<file path="src/rtl/instr_mem_loader_pkg.sv">
// Shared definitions for the instruction-memory loader: FSM states,
// frame field widths, the word-address step and small state helpers.
package instr_mem_loader_pkg;

   localparam int BYTE_W = 8;    // stream byte
   localparam int WORD_W = 16;   // instruction word (two bytes, high first)
   localparam int ADDR_W = 16;   // instruction-memory byte address
   localparam int HDR_W  = 16;   // COUNT_HI:COUNT_LO header field

   // Consecutive instruction words are two bytes apart.
   localparam logic [ADDR_W-1:0] ADDR_STEP = 16'd2;

   typedef enum logic [3:0] {
      ST_HOLD   = 4'd0,
      ST_CNT_HI = 4'd1,
      ST_CNT_LO = 4'd2,
      ST_DAT_HI = 4'd3,
      ST_DAT_LO = 4'd4,
      ST_WRITE  = 4'd5,
      ST_CHK    = 4'd6,
      ST_RUN    = 4'd7,
      ST_ERR    = 4'd8
   } state_t;

   // States in which a stream byte may be accepted.
   function automatic logic st_accepts(input state_t s);
      case (s)
         ST_CNT_HI, ST_CNT_LO, ST_DAT_HI, ST_DAT_LO, ST_CHK: st_accepts = 1'b1;
         default:                                            st_accepts = 1'b0;
      endcase
   endfunction

   // States that belong to an in-progress frame.
   function automatic logic st_busy(input state_t s);
      case (s)
         ST_CNT_HI, ST_CNT_LO, ST_DAT_HI, ST_DAT_LO,
         ST_WRITE, ST_CHK:   st_busy = 1'b1;
         default:            st_busy = 1'b0;
      endcase
   endfunction

   // Running XOR checksum over frame bytes.
   function automatic logic [BYTE_W-1:0] chk_fold(input logic [BYTE_W-1:0] acc,
                                                  input logic [BYTE_W-1:0] b);
      return acc ^ b;
   endfunction

endpackage

</file>
<file path="src/rtl/instr_mem_loader.sv">
// Instruction-memory loader: receives a framed byte stream, writes 16-bit
// words to consecutive addresses and releases the CPU only after a load
// whose checksum matches.
module instr_mem_loader
   import instr_mem_loader_pkg::*;
#(
   parameter logic [15:0] BASE_ADDR = 16'h0000,
   parameter int          MAX_WORDS = 256,
   parameter int          CNT_WIDTH = 16
) (
   input  logic                 clock,
   input  logic                 reset,
   input  logic                 load_req,
   input  logic [7:0]           in_data,
   input  logic                 in_valid,
   output logic                 in_ready,
   output logic                 mem_we,
   output logic [15:0]          mem_addr,
   output logic [15:0]          mem_wdata,
   output logic                 cpu_hold,
   output logic                 busy,
   output logic                 done,
   output logic                 error,
   output logic [CNT_WIDTH-1:0] word_cnt
);

   localparam logic [31:0]          MAX_W32 = 32'(MAX_WORDS);
   localparam logic [CNT_WIDTH-1:0] CNT_ONE = CNT_WIDTH'(1'b1);

   state_t                state_r, state_s;
   logic [BYTE_W-1:0]     hi_r, hi_s;          // count high byte / word high byte
   logic [CNT_WIDTH-1:0]  count_r, count_s;    // words announced by the header
   logic [BYTE_W-1:0]     acc_r, acc_s;        // checksum accumulator
   logic [CNT_WIDTH-1:0]  cnt_r, cnt_s;        // words written so far
   logic [ADDR_W-1:0]     addr_r, addr_s;
   logic [WORD_W-1:0]     wdata_r, wdata_s;
   logic                  armed_r;             // low for the first edge after reset
   logic                  in_ready_r, mem_we_r, cpu_hold_r, busy_r, done_r, error_r;

   logic                  xfer_s;
   logic                  req_s;
   logic [HDR_W-1:0]      hdr_s;
   logic [CNT_WIDTH-1:0]  cnt_inc_s;

   assign in_ready  = in_ready_r;
   assign mem_we    = mem_we_r;
   assign mem_addr  = addr_r;
   assign mem_wdata = wdata_r;
   assign cpu_hold  = cpu_hold_r;
   assign busy      = busy_r;
   assign done      = done_r;
   assign error     = error_r;
   assign word_cnt  = cnt_r;

   // Next-state and datapath decode; every value defaults to a hold.
   always_comb begin
      state_s   = state_r;
      hi_s      = hi_r;
      count_s   = count_r;
      acc_s     = acc_r;
      cnt_s     = cnt_r;
      addr_s    = addr_r;
      wdata_s   = wdata_r;
      xfer_s    = in_valid & in_ready_r;
      req_s     = load_req & armed_r;
      hdr_s     = {hi_r, in_data};
      cnt_inc_s = cnt_r + CNT_ONE;

      case (state_r)
         ST_HOLD, ST_RUN, ST_ERR: begin
            if (req_s) begin
               state_s = ST_CNT_HI;
               cnt_s   = '0;
               acc_s   = 8'h00;
               addr_s  = BASE_ADDR;
            end else begin
               state_s = state_r;
            end
         end
         ST_CNT_HI: begin
            if (xfer_s) begin
               hi_s    = in_data;
               acc_s   = chk_fold(acc_r, in_data);
               state_s = ST_CNT_LO;
            end else begin
               state_s = ST_CNT_HI;
            end
         end
         ST_CNT_LO: begin
            if (xfer_s) begin
               count_s = CNT_WIDTH'(hdr_s);
               acc_s   = chk_fold(acc_r, in_data);
               if ({16'h0000, hdr_s} > MAX_W32) begin
                  state_s = ST_ERR;
               end else if (hdr_s == 16'h0000) begin
                  state_s = ST_CHK;
               end else begin
                  state_s = ST_DAT_HI;
               end
            end else begin
               state_s = ST_CNT_LO;
            end
         end
         ST_DAT_HI: begin
            if (xfer_s) begin
               hi_s    = in_data;
               acc_s   = chk_fold(acc_r, in_data);
               state_s = ST_DAT_LO;
            end else begin
               state_s = ST_DAT_HI;
            end
         end
         ST_DAT_LO: begin
            if (xfer_s) begin
               wdata_s = {hi_r, in_data};
               acc_s   = chk_fold(acc_r, in_data);
               state_s = ST_WRITE;
            end else begin
               state_s = ST_DAT_LO;
            end
         end
         ST_WRITE: begin
            // addr_r already holds BASE_ADDR + 2*cnt_r for this write.
            cnt_s  = cnt_inc_s;
            addr_s = addr_r + ADDR_STEP;
            if (cnt_inc_s == count_r) begin
               state_s = ST_CHK;
            end else begin
               state_s = ST_DAT_HI;
            end
         end
         ST_CHK: begin
            if (xfer_s) begin
               if (in_data == acc_r) begin
                  state_s = ST_RUN;
               end else begin
                  state_s = ST_ERR;
               end
            end else begin
               state_s = ST_CHK;
            end
         end
         default: begin
            state_s = ST_HOLD;
         end
      endcase
   end

   // FSM state register.
   always_ff @(posedge clock or negedge reset) begin
      if (!reset) begin
         state_r <= ST_HOLD;
      end else begin
         state_r <= state_s;
      end
   end

   // Datapath registers: byte latch, header count, checksum, counter, address, data.
   always_ff @(posedge clock or negedge reset) begin
      if (!reset) begin
         hi_r    <= 8'h00;
         count_r <= '0;
         acc_r   <= 8'h00;
         cnt_r   <= '0;
         addr_r  <= BASE_ADDR;
         wdata_r <= 16'h0000;
         armed_r <= 1'b0;
      end else begin
         hi_r    <= hi_s;
         count_r <= count_s;
         acc_r   <= acc_s;
         cnt_r   <= cnt_s;
         addr_r  <= addr_s;
         wdata_r <= wdata_s;
         armed_r <= 1'b1;
      end
   end

   // Status outputs registered from the next state so they align with it.
   always_ff @(posedge clock or negedge reset) begin
      if (!reset) begin
         in_ready_r <= 1'b0;
         mem_we_r   <= 1'b0;
         cpu_hold_r <= 1'b1;
         busy_r     <= 1'b0;
         done_r     <= 1'b0;
         error_r    <= 1'b0;
      end else begin
         in_ready_r <= st_accepts(state_s);
         mem_we_r   <= (state_s == ST_WRITE);
         cpu_hold_r <= (state_s != ST_RUN);
         busy_r     <= st_busy(state_s);
         done_r     <= (state_s == ST_RUN);
         error_r    <= (state_s == ST_ERR);
      end
   end

endmodule

</file>
<file path="config.mk">
export PLATFORM = asap7
export DESIGN_NAME = instr_mem_loader
export DESIGN_NICKNAME = d
export VERILOG_FILES = /design/src/rtl/instr_mem_loader_pkg.sv /design/src/rtl/instr_mem_loader.sv
export SDC_FILE = /design/constraint.sdc
export NUM_CORES = 1
export LEC_CHECK = 0
export ABC_CLOCK_PERIOD_IN_PS = 1410
export BUFFER_PORTS_ARGS = -buffer_cell BUFx2_ASAP7_75t_R
export CAP_MARGIN = 30
export CORE_ASPECT_RATIO = 0.6
export CORE_MARGIN = 1.5
export CORE_UTILIZATION = 40
export CORNER = WC
export CTS_CLUSTER_SIZE = 14
export DETAILED_ROUTE_END_ITERATION = 10
export PLACE_DENSITY = 0.69
export SLEW_MARGIN = 5
export SYNTH_ARGS = -nofsm -noshare
export SYNTH_HDL_FRONTEND = slang
export SYNTH_SLANG_ARGS = --single-unit
</file>
<file path="constraint.sdc">
# times in ps, capacitances in fF
create_clock -name clock -period 1410 [get_ports clock]
set_clock_uncertainty 20 [all_clocks]
set_input_delay 282 -clock clock [delete_from_list [all_inputs] [get_ports clock]]
set_output_delay 282 -clock clock [all_outputs]
set_load 5 [all_outputs]
</file>
==> metrics.md, run 1 <==
| Metric | Value |
|---|---|
| Antenna diodes | `0` |
| Clock Latency Late Sink | `98 ps` |
| Design area | `86.4 sq um` |
| Critical Path RT | `1466 ps` |
| DIE AREA | `285 sq um` |
| HPWL Detailed | `1220 um` |
| Pwr dens | `3010 mW/mm^2` |
| CTS Hold Buffers Added | `0` |
| Total Routed Length | `1610 um` |
| Post-Syn Area | `76.2 sq um` |
| Finished Layout Cells | `766` |
| Leakage | `872 nW` |
| IO Port Bufs | `64` |
| Placement Rows | `39` |
| Reg2reg start | `word_cnt[1]` |
| Max clock buf depth | `2` |
| CP Launch Type | `flop` |
| Worst slew margin | `17.2%` |
| Worst Max-Slew Pin Slew | `265 ps` |
| Post_cts resized | `0` |
| Total Routing Usage GR | `6.89%` |
| Final hold vios | `0` |
| Avg Vias per Cell | `7.33` |
| Ys flop type | `DFFASRHQNx1` |
| Fmax | `1490 MHz` |
| Die W | `20.8 um` |
| Layout area overhead | `13.4%` |
| Tmin final | `673 ps` |
| Cells after DPL | `750` |
| Slew Viols, Final | `0` |
| DR WL/cell | `2.10 um` |
| Worst hold path type | `reg2reg` |
| Iter 0 DRT Violations | `225` |
| Layout cell share with drive strength beyond 1 | `28.6%` |
| Grt total ovfl | `0` |
| R2R depth | `7` |
| Antenna viol nets, final | `0` |
| Worst VDD drop | `0.778 mV` |
| Placeable core region | `187 sq um` |
| Critical path origin | `word_cnt[1]` |
| Synth unique cells | `33` |
| Ys Warns | `1` |
| Via total after detailed routing | `5,614` |
| Largest net degree at the start of global routing | `63` |
| Die H | `13.7 um` |
| RSZ-0062 raised after global routing | `false` |
| Root Buffer | `BUFx4` |
| Ports | `66` |
| Syn_area_per_cell | `0.138 sq um` |
| First-pass GRT wire length | `2590 um` |
| Reg-to-reg endpoint | `state_r[2]` |
| CTS tree | `built` |
| Area post-placement | `84.6 sq um` |
| Initial Utilization | `40.7%` |
| Num CTS Buffers | `9` |
| Worst setup margin | `737 ps` |
| Setup TNS | `0 ps` |
| Register area share after synthesis | `44.3%` |
| Kind of critical path | `reg2reg` |
| Pre-CTS setup slack | `655 ps` |
| Final setup violation count | `0` |
| Placer Congestion | `0.571` |
| Clk pin slew, worst setup/hold paths | `42 ps` |
| Power, Total | `0.260 mW` |
| Critical Path Sink Type | `flop` |
| Post-Syn Instances | `550` |
| Worst R2R Setup Slack | `737 ps` |
| First-pass DRT Iterations | `4` |
| Crit path to | `state_r[2]` |
| Status | `completed` |
| Fin nets | `695` |
| Vias in the first global route | `5,052` |
| Crit-path max FO | `12` |
| Clock Sinks | `89` |
| Max-Cap Viols | `0` |
| Async SR Flop Fraction | `100%` |
| Final worst-path cycle share | `47.8%` |
| Remaining DRCs | `0` |
| Synth Register Bits | `89` |
| Hold_sp | `count_r[11]` |
| FILL cells | `946` |
| Critical path data arrival time | `729 ps` |
| Post-CTS Setup Bufs | `0` |
| H-Tree Level Count | `3` |
state kept, by name, summed over array words and instances, names as in the netlist:
| register | flops |
|---|---|
| cpu_hold | 1 |
| state_r | 3 |
| mem_wdata | 16 |
| busy | 1 |
| hi_r | 8 |
| error | 1 |
| mem_we | 1 |
| acc_r | 8 |
| mem_addr | 15 |
| word_cnt | 16 |
| armed_r | 1 |
| count_r | 16 |
| done | 1 |
| in_ready | 1 |
placed cells by master (no fill, tap or decap), drive strengths merged, types with 4 or more instances in the layout:
master / instances
AND2: 22
AND3: 20
AND4: 12
AND5: 7
AO21: 54
AO32: 7
AOI21: 11
BUF: 79
DFFASRHQN: 89
INV: 75
NAND2: 40
NOR2: 15
OA21: 48
OAI21: 19
OAI22: 8
OR2: 13
OR3: 23
OR4: 16
OR5: 4
TIEHI: 90
XNOR2: 16
XOR2: 10
worst max-delay path: stages (launching register included):
cell	delay, ps
DFFASRHQNx1	143
OR5x1	135
OR3x1	91
OR2x2	58
XNOR2x2	49
AND5x1	67
AND3x1	49
OR2x2	33
power breakdown:
part	total (mW)	leakage [nW]	switching, mW	internal (mW)
clock	0.0356	29.8	0.0209	0.0147
sequential	0.0945	197	0.0185	0.0759
combinational	0.130	645	0.0687	0.0602
worst min-delay path by stage:
stage,to,slack (ps),depth (start not counted)
finish,count_r[11],67,1
global route,count_r[11],71,1
CTS,count_r[11],69,1
detailed placement,count_r[11],69,1
global placement,count_r[11],68,1
floorplan,count_r[11],64,1
logic make-up (layout without fill, tap and decap cells):
family	after synthesis	count (layout)	synth area share (%)
XOR/XNOR	26	26	5.49
buffers and inverters	105	154	7.54
flip-flops	89	89	44.3
AND/OR/NAND/NOR	172	172	20.8
AO/OA/AOI/OAI	156	156	21.7
other	2	91	0.115
stage by stage:
step,util [%],hold slack [ps]
finish,46.2,67.4
global route,46.2,70.6
CTS,46.2,68.6
detailed placement,45.2,69.3
global placement,45.2,68.5
floorplan,-,63.8
cells in the mapped netlist, drive strengths merged, types with 8 or more instances:
cell type  instances  area (sq um)
NAND2             40          3.50
OR3               23          2.01
INV               70          3.06
OR2               13          1.14
AND3              20          1.75
NOR2              15          1.37
XNOR2             16          2.58
BUF               35          2.68
OAI22              8          1.17
AND2              22          1.92
AND4              12          1.22
XOR2              10          1.60
AO21              54          4.72
OR4               16          1.63
DFFASRHQN         89          33.7
AOI21             11          1.28
OA21              48          4.90
OAI21             19          2.22
per-layer routing:
layer,vias up,wire length [um],GRT usage [%]
M4,51,218,2.69
M2,3103,660,18.4
M1,2039,-,-
M5,0,43,1.59
M6,0,0,0
M7,-,0,0
M3,421,688,11.5
area by class of cell:
type | instances | area [sq um] | area share (%)
Inverter | 70 | 3.06 | 3.54
Timing Repair Buffer | 68 | 4.99 | 5.77
Clock buffer | 11 | 1.30 | 1.50
Multi-Input combinational cell | 354 | 36.6 | 42.4
Tap cell | 78 | 2.27 | 2.63
Tie cell | 91 | 3.98 | 4.61
Sequential cell | 89 | 33.7 | 39.1
Clock inverter | 5 | 0.452 | 0.523
Power figures use the tool's default switching activity.
==> inputs of run 2 (changes only) <==
--- a/config.mk
+++ b/config.mk
@@ -5,7 +5,7 @@
 export SDC_FILE = /design/constraint.sdc
 export NUM_CORES = 1
 export LEC_CHECK = 0
-export ABC_CLOCK_PERIOD_IN_PS = 1410
+export ABC_CLOCK_PERIOD_IN_PS = 560
 export BUFFER_PORTS_ARGS = -buffer_cell BUFx2_ASAP7_75t_R
 export CAP_MARGIN = 30
 export CORE_ASPECT_RATIO = 0.6
@@ -14,7 +14,7 @@
 export CORNER = WC
 export CTS_CLUSTER_SIZE = 14
 export DETAILED_ROUTE_END_ITERATION = 10
-export PLACE_DENSITY = 0.69
+export PLACE_DENSITY = 0.71
 export SLEW_MARGIN = 5
 export SYNTH_ARGS = -nofsm -noshare
 export SYNTH_HDL_FRONTEND = slang
==> constraint.sdc (replaced) <==
# times in ps, capacitances in fF
create_clock -name clock -period 560 [get_ports clock]
set_clock_uncertainty 20 [all_clocks]
set_input_delay 112 -clock clock [delete_from_list [all_inputs] [get_ports clock]]
set_output_delay 112 -clock clock [all_outputs]
set_load 5 [all_outputs]
==> run 2 against run 1 <==
The flow now finishes with violations (negative setup slack). Global-route usage increased by 0.47 points. Total power increased to 2.6 times the previous value. Setup slack got worse by 740 ps. Clock-buffer cell count increased by 4. Combinational power increased to 2.7 times the previous value. Fmax increased by 19%. Register-to-register slack got worse by 740 ps. Routed wire length increased by 7.0%. Hold slack got worse by 50 ps. Clock power increased to 2.6 times the previous value. Non-clock buffer count increased by 49. First-iteration DRC count decreased by 46%. Largest cell class unchanged.
==> metrics.md, run 2 (synthesis gave the netlist of run 1 again) <==
| Metric | Value |
|---|---|
| Worst path top cell family by delay | `simple AND/OR/NAND/NOR gates` |
| Most frequent cells in the layout | `BUFx2 (111), TIEHIx1 (90), DFFASRHQNx1 (89)` |
| First-pass DRT Iterations | `4` |
| Critical path data arrival time | `612 ps` |
| DR WL/cell | `2.11 um` |
| CP Cell Sequence | `OR5x1 -> OR3x1 -> BUFx3 -> OA21x2 -> OR3x1 -> AOI211x1 -> AND3x1 -> OR2x2` |
| Most common cell after layout, fill and taps aside | `BUFx2` |
| Slowest-stage cell, CP | `OR5x1` |
| Leakage | `960 nW` |
| Total Routed Length | `1720 um` |
| Failing checks | `negative setup slack` |
| IO Port Bufs | `64` |
| Slew Viols, Final | `0` |
| Initial Utilization | `40.7%` |
| Critical Path Sink Type | `flop` |
| R2R depth | `8` |
| Antenna diodes | `0` |
| Final hold vios | `0` |
| Clk pin slew, worst setup/hold paths | `39 ps` |
| Clock Latency Late Sink | `96 ps` |
| Layout area overhead | `18.9%` |
| Antenna viol nets, final | `0` |
| Top Metal Used | `M5` |
| Ports | `66` |
| Via total after detailed routing | `5,809` |
| Fmax | `1770 MHz` |
| Crit. path cell count | `8` |
| Tmin final | `565 ps` |
| Iter 0 DRT Violations | `121` |
| Vias in the first global route | `5,296` |
| DIE AREA | `285 sq um` |
| CTS Hold Buffers Added | `0` |
| DR WL M4 | `217 um` |
| Die H | `13.7 um` |
| Max-Cap Viols | `0` |
| Worst hold path type | `in2async` |
| Remaining DRCs | `0` |
| Placeable core region | `187 sq um` |
| CTS tree | `built` |
| Layout cell share with drive strength beyond 1 | `33.5%` |
| CP Launch Type | `flop` |
| Slowest stage delay, CP | `108 ps` |
| RSZ-0062 raised after global routing | `true` |
| CP Buf/Inv Count | `1` |
| Worst slew margin | `32.1%` |
| Grt total ovfl | `0` |
| M2 wire length | `712 um` |
| Max clock buf depth | `2` |
| Worst setup margin | `-4.54 ps` |
| Die W | `20.8 um` |
| Final cell utilization of the core | `48.4%` |
| HPWL Detailed | `1310 um` |
| Num CTS Buffers | `9` |
| Placer Congestion | `0.579` |
| Min Hold Slack | `17.5 ps` |
| Cells after DPL | `793` |
| Critical Path RT | `608 ps` |
| Crit-path max FO | `7` |
| FILL cells | `999` |
| Area post-placement | `88.0 sq um` |
| Clock Sinks | `89` |
| Worst VDD drop | `2.06 mV` |
| Avg Vias per Cell | `7.13` |
| Largest net degree at the start of global routing | `41` |
| H-Tree Level Count | `3` |
| Final worst-path cycle share | `101%` |
| Status | `complete, but fails checks` |
| Most common cell on crit path | `OR3x1` |
| Fin nets | `744` |
| Worst Max-Slew Pin Slew | `217 ps` |
| Placement Rows | `39` |
| First-pass GRT wire length | `2740 um` |
| Final setup violation count | `2` |
| Root Buffer | `BUFx4` |
| Design area | `90.5 sq um` |
| Kind of critical path | `reg2reg` |
| Total Routing Usage GR | `7.36%` |
| M3 WL | `755 um` |
| Pwr dens | `7480 mW/mm^2` |
| Finished Layout Cells | `815` |
-- run 2: cell count changes in the layout (fill, tap and decap cells not counted) --
cell    delta
BUFx6f     +3
INVx3      +1
BUFx3      +3
BUFx2     +44
INVx4      -4
AND5x1     -1
BUFx5      +1
INVx5      -1
AND5x2     +1
BUFx8      +2
-- run 2: per-stage QoR --
step | worst slack (ps) | power, mW | setup TNS, ps
3_5_place_dp | -3.48 | 0.582 | -5.25
3_3_place_gp | 3.90 | 0.576 | 0
2_1_floorplan | -12.0 | 0.515 | -31.6
4_1_cts | 0.224 | 0.676 | 0
6_report | -4.54 | 0.677 | -5.67
5_1_grt | -15.0 | 0.704 | -27.4
-- run 2: timing repair --
item / CTS / global route
setup buffers: 2 / 4
resized for setup: 3 / 0
pin swaps: 4 / 5
endpoints found under the setup margin: 2 / 3
-- run 2: worst paths after layout --
check / startpoint / endpoint / slack (ps)
worst min register to register: count_r[13] / count_r[13] / 68
max in group asynchronous: reset / count_r[4] / 340
worst max register to register: word_cnt[2] / state_r[2] / -5
min in group clock: in_data[7] / count_r[7] / 43
worst max-delay path: word_cnt[2] / state_r[2] / -5
worst min-delay path: reset / mem_addr[10] / 17
-- run 2: area by class of cell --
| cell class | instances | area [sq um] | area share [%] |
|---|---|---|---|
| repair buffers | 117 | 8.86 | 9.79 |
| clock inverters | 1 | 0.0729 | 0.0805 |
| multi-input cells | 354 | 36.8 | 40.6 |
| inverters | 70 | 3.06 | 3.38 |
| well taps | 78 | 2.27 | 2.51 |
| clock buffers | 15 | 1.79 | 1.98 |
| tie cells | 91 | 3.98 | 4.40 |
| flip-flops and latches | 89 | 33.7 | 37.3 |
-- run 2: metal layers --
layer	vias up	track usage, %
M5	0	1.46
M6	0	0
M3	402	12.8
M1	2137	-
M2	3221	19.2
M7	-	0
M4	49	2.94
-- run 2: where the power goes --
part / internal [mW] / switching (mW) / leakage [nW]
Sequential: 0.191 / 0.0390 / 197
Combinational: 0.164 / 0.189 / 732
Clock: 0.0458 / 0.0475 / 31.9
==> inputs of run 3 (changes only) <==
--- a/config.mk
+++ b/config.mk
@@ -5,7 +5,7 @@
 export SDC_FILE = /design/constraint.sdc
 export NUM_CORES = 1
 export LEC_CHECK = 0
-export ABC_CLOCK_PERIOD_IN_PS = 560
+export ABC_CLOCK_PERIOD_IN_PS = 490
 export BUFFER_PORTS_ARGS = -buffer_cell BUFx2_ASAP7_75t_R
 export CAP_MARGIN = 30
 export CORE_ASPECT_RATIO = 0.6
==> constraint.sdc (replaced) <==
# times in ps, capacitances in fF
create_clock -name clock -period 490 [get_ports clock]
set_clock_uncertainty 20 [all_clocks]
set_input_delay 98 -clock clock [delete_from_list [all_inputs] [get_ports clock]]
set_output_delay 98 -clock clock [all_outputs]
set_load 5 [all_outputs]
==> run 3 against run 2 <==
The run still ends with negative setup slack unresolved. Critical path depth unchanged. Register-to-register slack worse by 81 ps. Hold slack worse by 6.0 ps. Non-clock buffer count up 76. Clock-buffer cell count down 4. Critical path type unchanged. Critical endpoint is now in_ready. Largest cell class unchanged. Highest routed layer unchanged.
==> metrics.md, run 3 (synthesis gave the netlist of run 1 again) <==
| Metric | Value |
|---|---|
| Status | `complete, but fails checks` |
| Failing checks | `negative setup slack` |
| Most common cell after layout, fill and taps aside | `BUFx2` |
| Initial Utilization | `40.7%` |
| Root Buffer | `BUFx4` |
| Layout area overhead | `28.5%` |
| Worst slew margin | `40.0%` |
| Final worst-path cycle share | `117%` |
| Placement Rows | `39` |
| Max-Cap Viols | `0` |
| Worst Max-Slew Pin Slew | `192 ps` |
| Iter 0 DRT Violations | `130` |
| Die W | `20.8 um` |
| Max clock buf depth | `2` |
| Critical path data arrival time | `624 ps` |
| Tmin final | `575 ps` |
| Largest net degree at the start of global routing | `51` |
| Slowest-stage cell, CP | `OR5x2` |
| Total Routed Length | `1930 um` |
| Grt total ovfl | `0` |
| Vias in the first global route | `5,645` |
| H-Tree Level Count | `3` |
| Setup TNS | `-637 ps` |
| CP Launch Type | `flop` |
| Final setup violation count | `33` |
| Layout cell share with drive strength beyond 1 | `40.6%` |
| RSZ-0062 raised after global routing | `true` |
| Clock Sinks | `89` |
| Worst hold path type | `in2async` |
| Worst path top cell family by delay | `simple AND/OR/NAND/NOR gates` |
| First-pass DRT Iterations | `3` |
| Avg Vias per Cell | `6.99` |
| Placeable core region | `187 sq um` |
| Crit-path max FO | `7` |
| Placer Congestion | `0.574` |
| CTS tree | `built` |
| DIE AREA | `285 sq um` |
| Pwr dens | `8640 mW/mm^2` |
| Fmax | `1740 MHz` |
| Remaining DRCs | `0` |
| Critical Path Sink Type | `flop` |
| Worst VDD drop | `2.41 mV` |
| HPWL Detailed | `1420 um` |
| Leakage | `1130 nW` |
| Antenna viol nets, final | `0` |
| Clock Latency Late Sink | `99 ps` |
| Total Routing Usage GR | `7.90%` |
| FILL cells | `968` |
| Via total after detailed routing | `6,219` |
| Final hold vios | `0` |
| Most frequent cells in the layout | `BUFx2 (153), TIEHIx1 (90), DFFASRHQNx1 (89)` |
| Worst setup margin | `-85.2 ps` |
| Fin nets | `820` |
| DR WL/cell | `2.17 um` |
| Kind of critical path | `reg2reg` |
| Ports | `66` |
| Num CTS Buffers | `9` |
| Critical Path RT | `539 ps` |
| First-pass GRT wire length | `2930 um` |
| CP Cell Sequence | `OR5x2 -> BUFx3 -> OR3x1 -> XNOR2x2 -> AND4x1 -> AND5x2 -> AND3x1 -> OR4x1` |
| Antenna diodes | `0` |
| Die H | `13.7 um` |
| Power, Total | `0.846 mW` |
| Slew Viols, Final | `0` |
| CP Buf/Inv Count | `1` |
| Clk pin slew, worst setup/hold paths | `43 ps` |
| Slowest stage delay, CP | `113 ps` |
| IO Port Bufs | `64` |
==> run 3: cell types whose count changed in the layout (fill, tap and decap cells not counted), sizes merged <==
| cell | delta |
|---|---|
| BUF | +72 |
| INV | +3 |
==> run 3: final timing paths <==
check / endpoint / from / slack [ps] / cells past startpoint
hold / removal: done / reset / 12 / 1
min in group clock: mem_wdata[3] / in_data[3] / 34 / 3
setup reg to reg: in_ready / word_cnt[4] / -85 / 8
max in group asynchronous: acc_r[0] / reset / 302 / 2
setup / recovery: in_ready / word_cnt[4] / -85 / 8
hold reg to reg: count_r[13] / count_r[13] / 68 / 1
==> run 3: layer usage <==
layer / vias up / wire [um] / track usage (%)
M7: - / 0 / 0
M6: 0 / 0 / 0
M5: 0 / 38 / 1.45
M4: 46 / 273 / 3.40
M3: 470 / 855 / 14.1
M2: 3415 / 761 / 20.0
M1: 2288 / - / -
==> run 3: where the power goes <==
part	total (mW)	switching, mW	internal (mW)
clock network	0.0988	0.0579	0.0409
logic	0.495	0.250	0.244
registers	0.252	0.0334	0.218
total	0.846	0.341	0.503
==> run 3: area by class of cell <==
cell class / instances / area (sq um) / share of cell area (%)
Clock buffer: 11 / 1.30 / 1.33
Clock inverter: 4 / 0.321 / 0.328
Inverter: 70 / 3.11 / 3.17
Multi-Input combinational cell: 354 / 37.1 / 37.9
Sequential cell: 89 / 33.7 / 34.5
Tap cell: 78 / 2.27 / 2.32
Tie cell: 91 / 3.98 / 4.07
Timing Repair Buffer: 193 / 16.0 / 16.4
==> run 3: stage by stage <==
step / utilization (%) / setup slack (ps) / area (sq um) / hold WS, ps / cells
after global routing: 52.3 / -89.3 / 97.8 / 5.86 / 890
after floorplan: - / -82.0 / 80.2 / 35.2 / 639
after CTS: 51.1 / -72.7 / 95.6 / 11.4 / 872
after global placement: 49.4 / -73.9 / 92.5 / 68.2 / 848
after detailed placement: 49.4 / -85.0 / 92.5 / 69.1 / 848
final: 52.3 / -85.2 / 97.8 / 11.5 / 890
==> run 3: worst reg2reg max path, delay by kind of cell (launching register included) <==
family        cells  stage delay (ps)
flops             1              104
buf+inv           1               43
simple gates      6              333
xor+xnor          1               47
==> run 3: repair_timing <==
action	CTS	global route
resized for setup	15	24
cloned	0	5
pin swaps	19	30
hold buffers	0	0
endpoints found under the hold margin	0	0
setup endpoints to repair	38	39
setup buffers	9	14
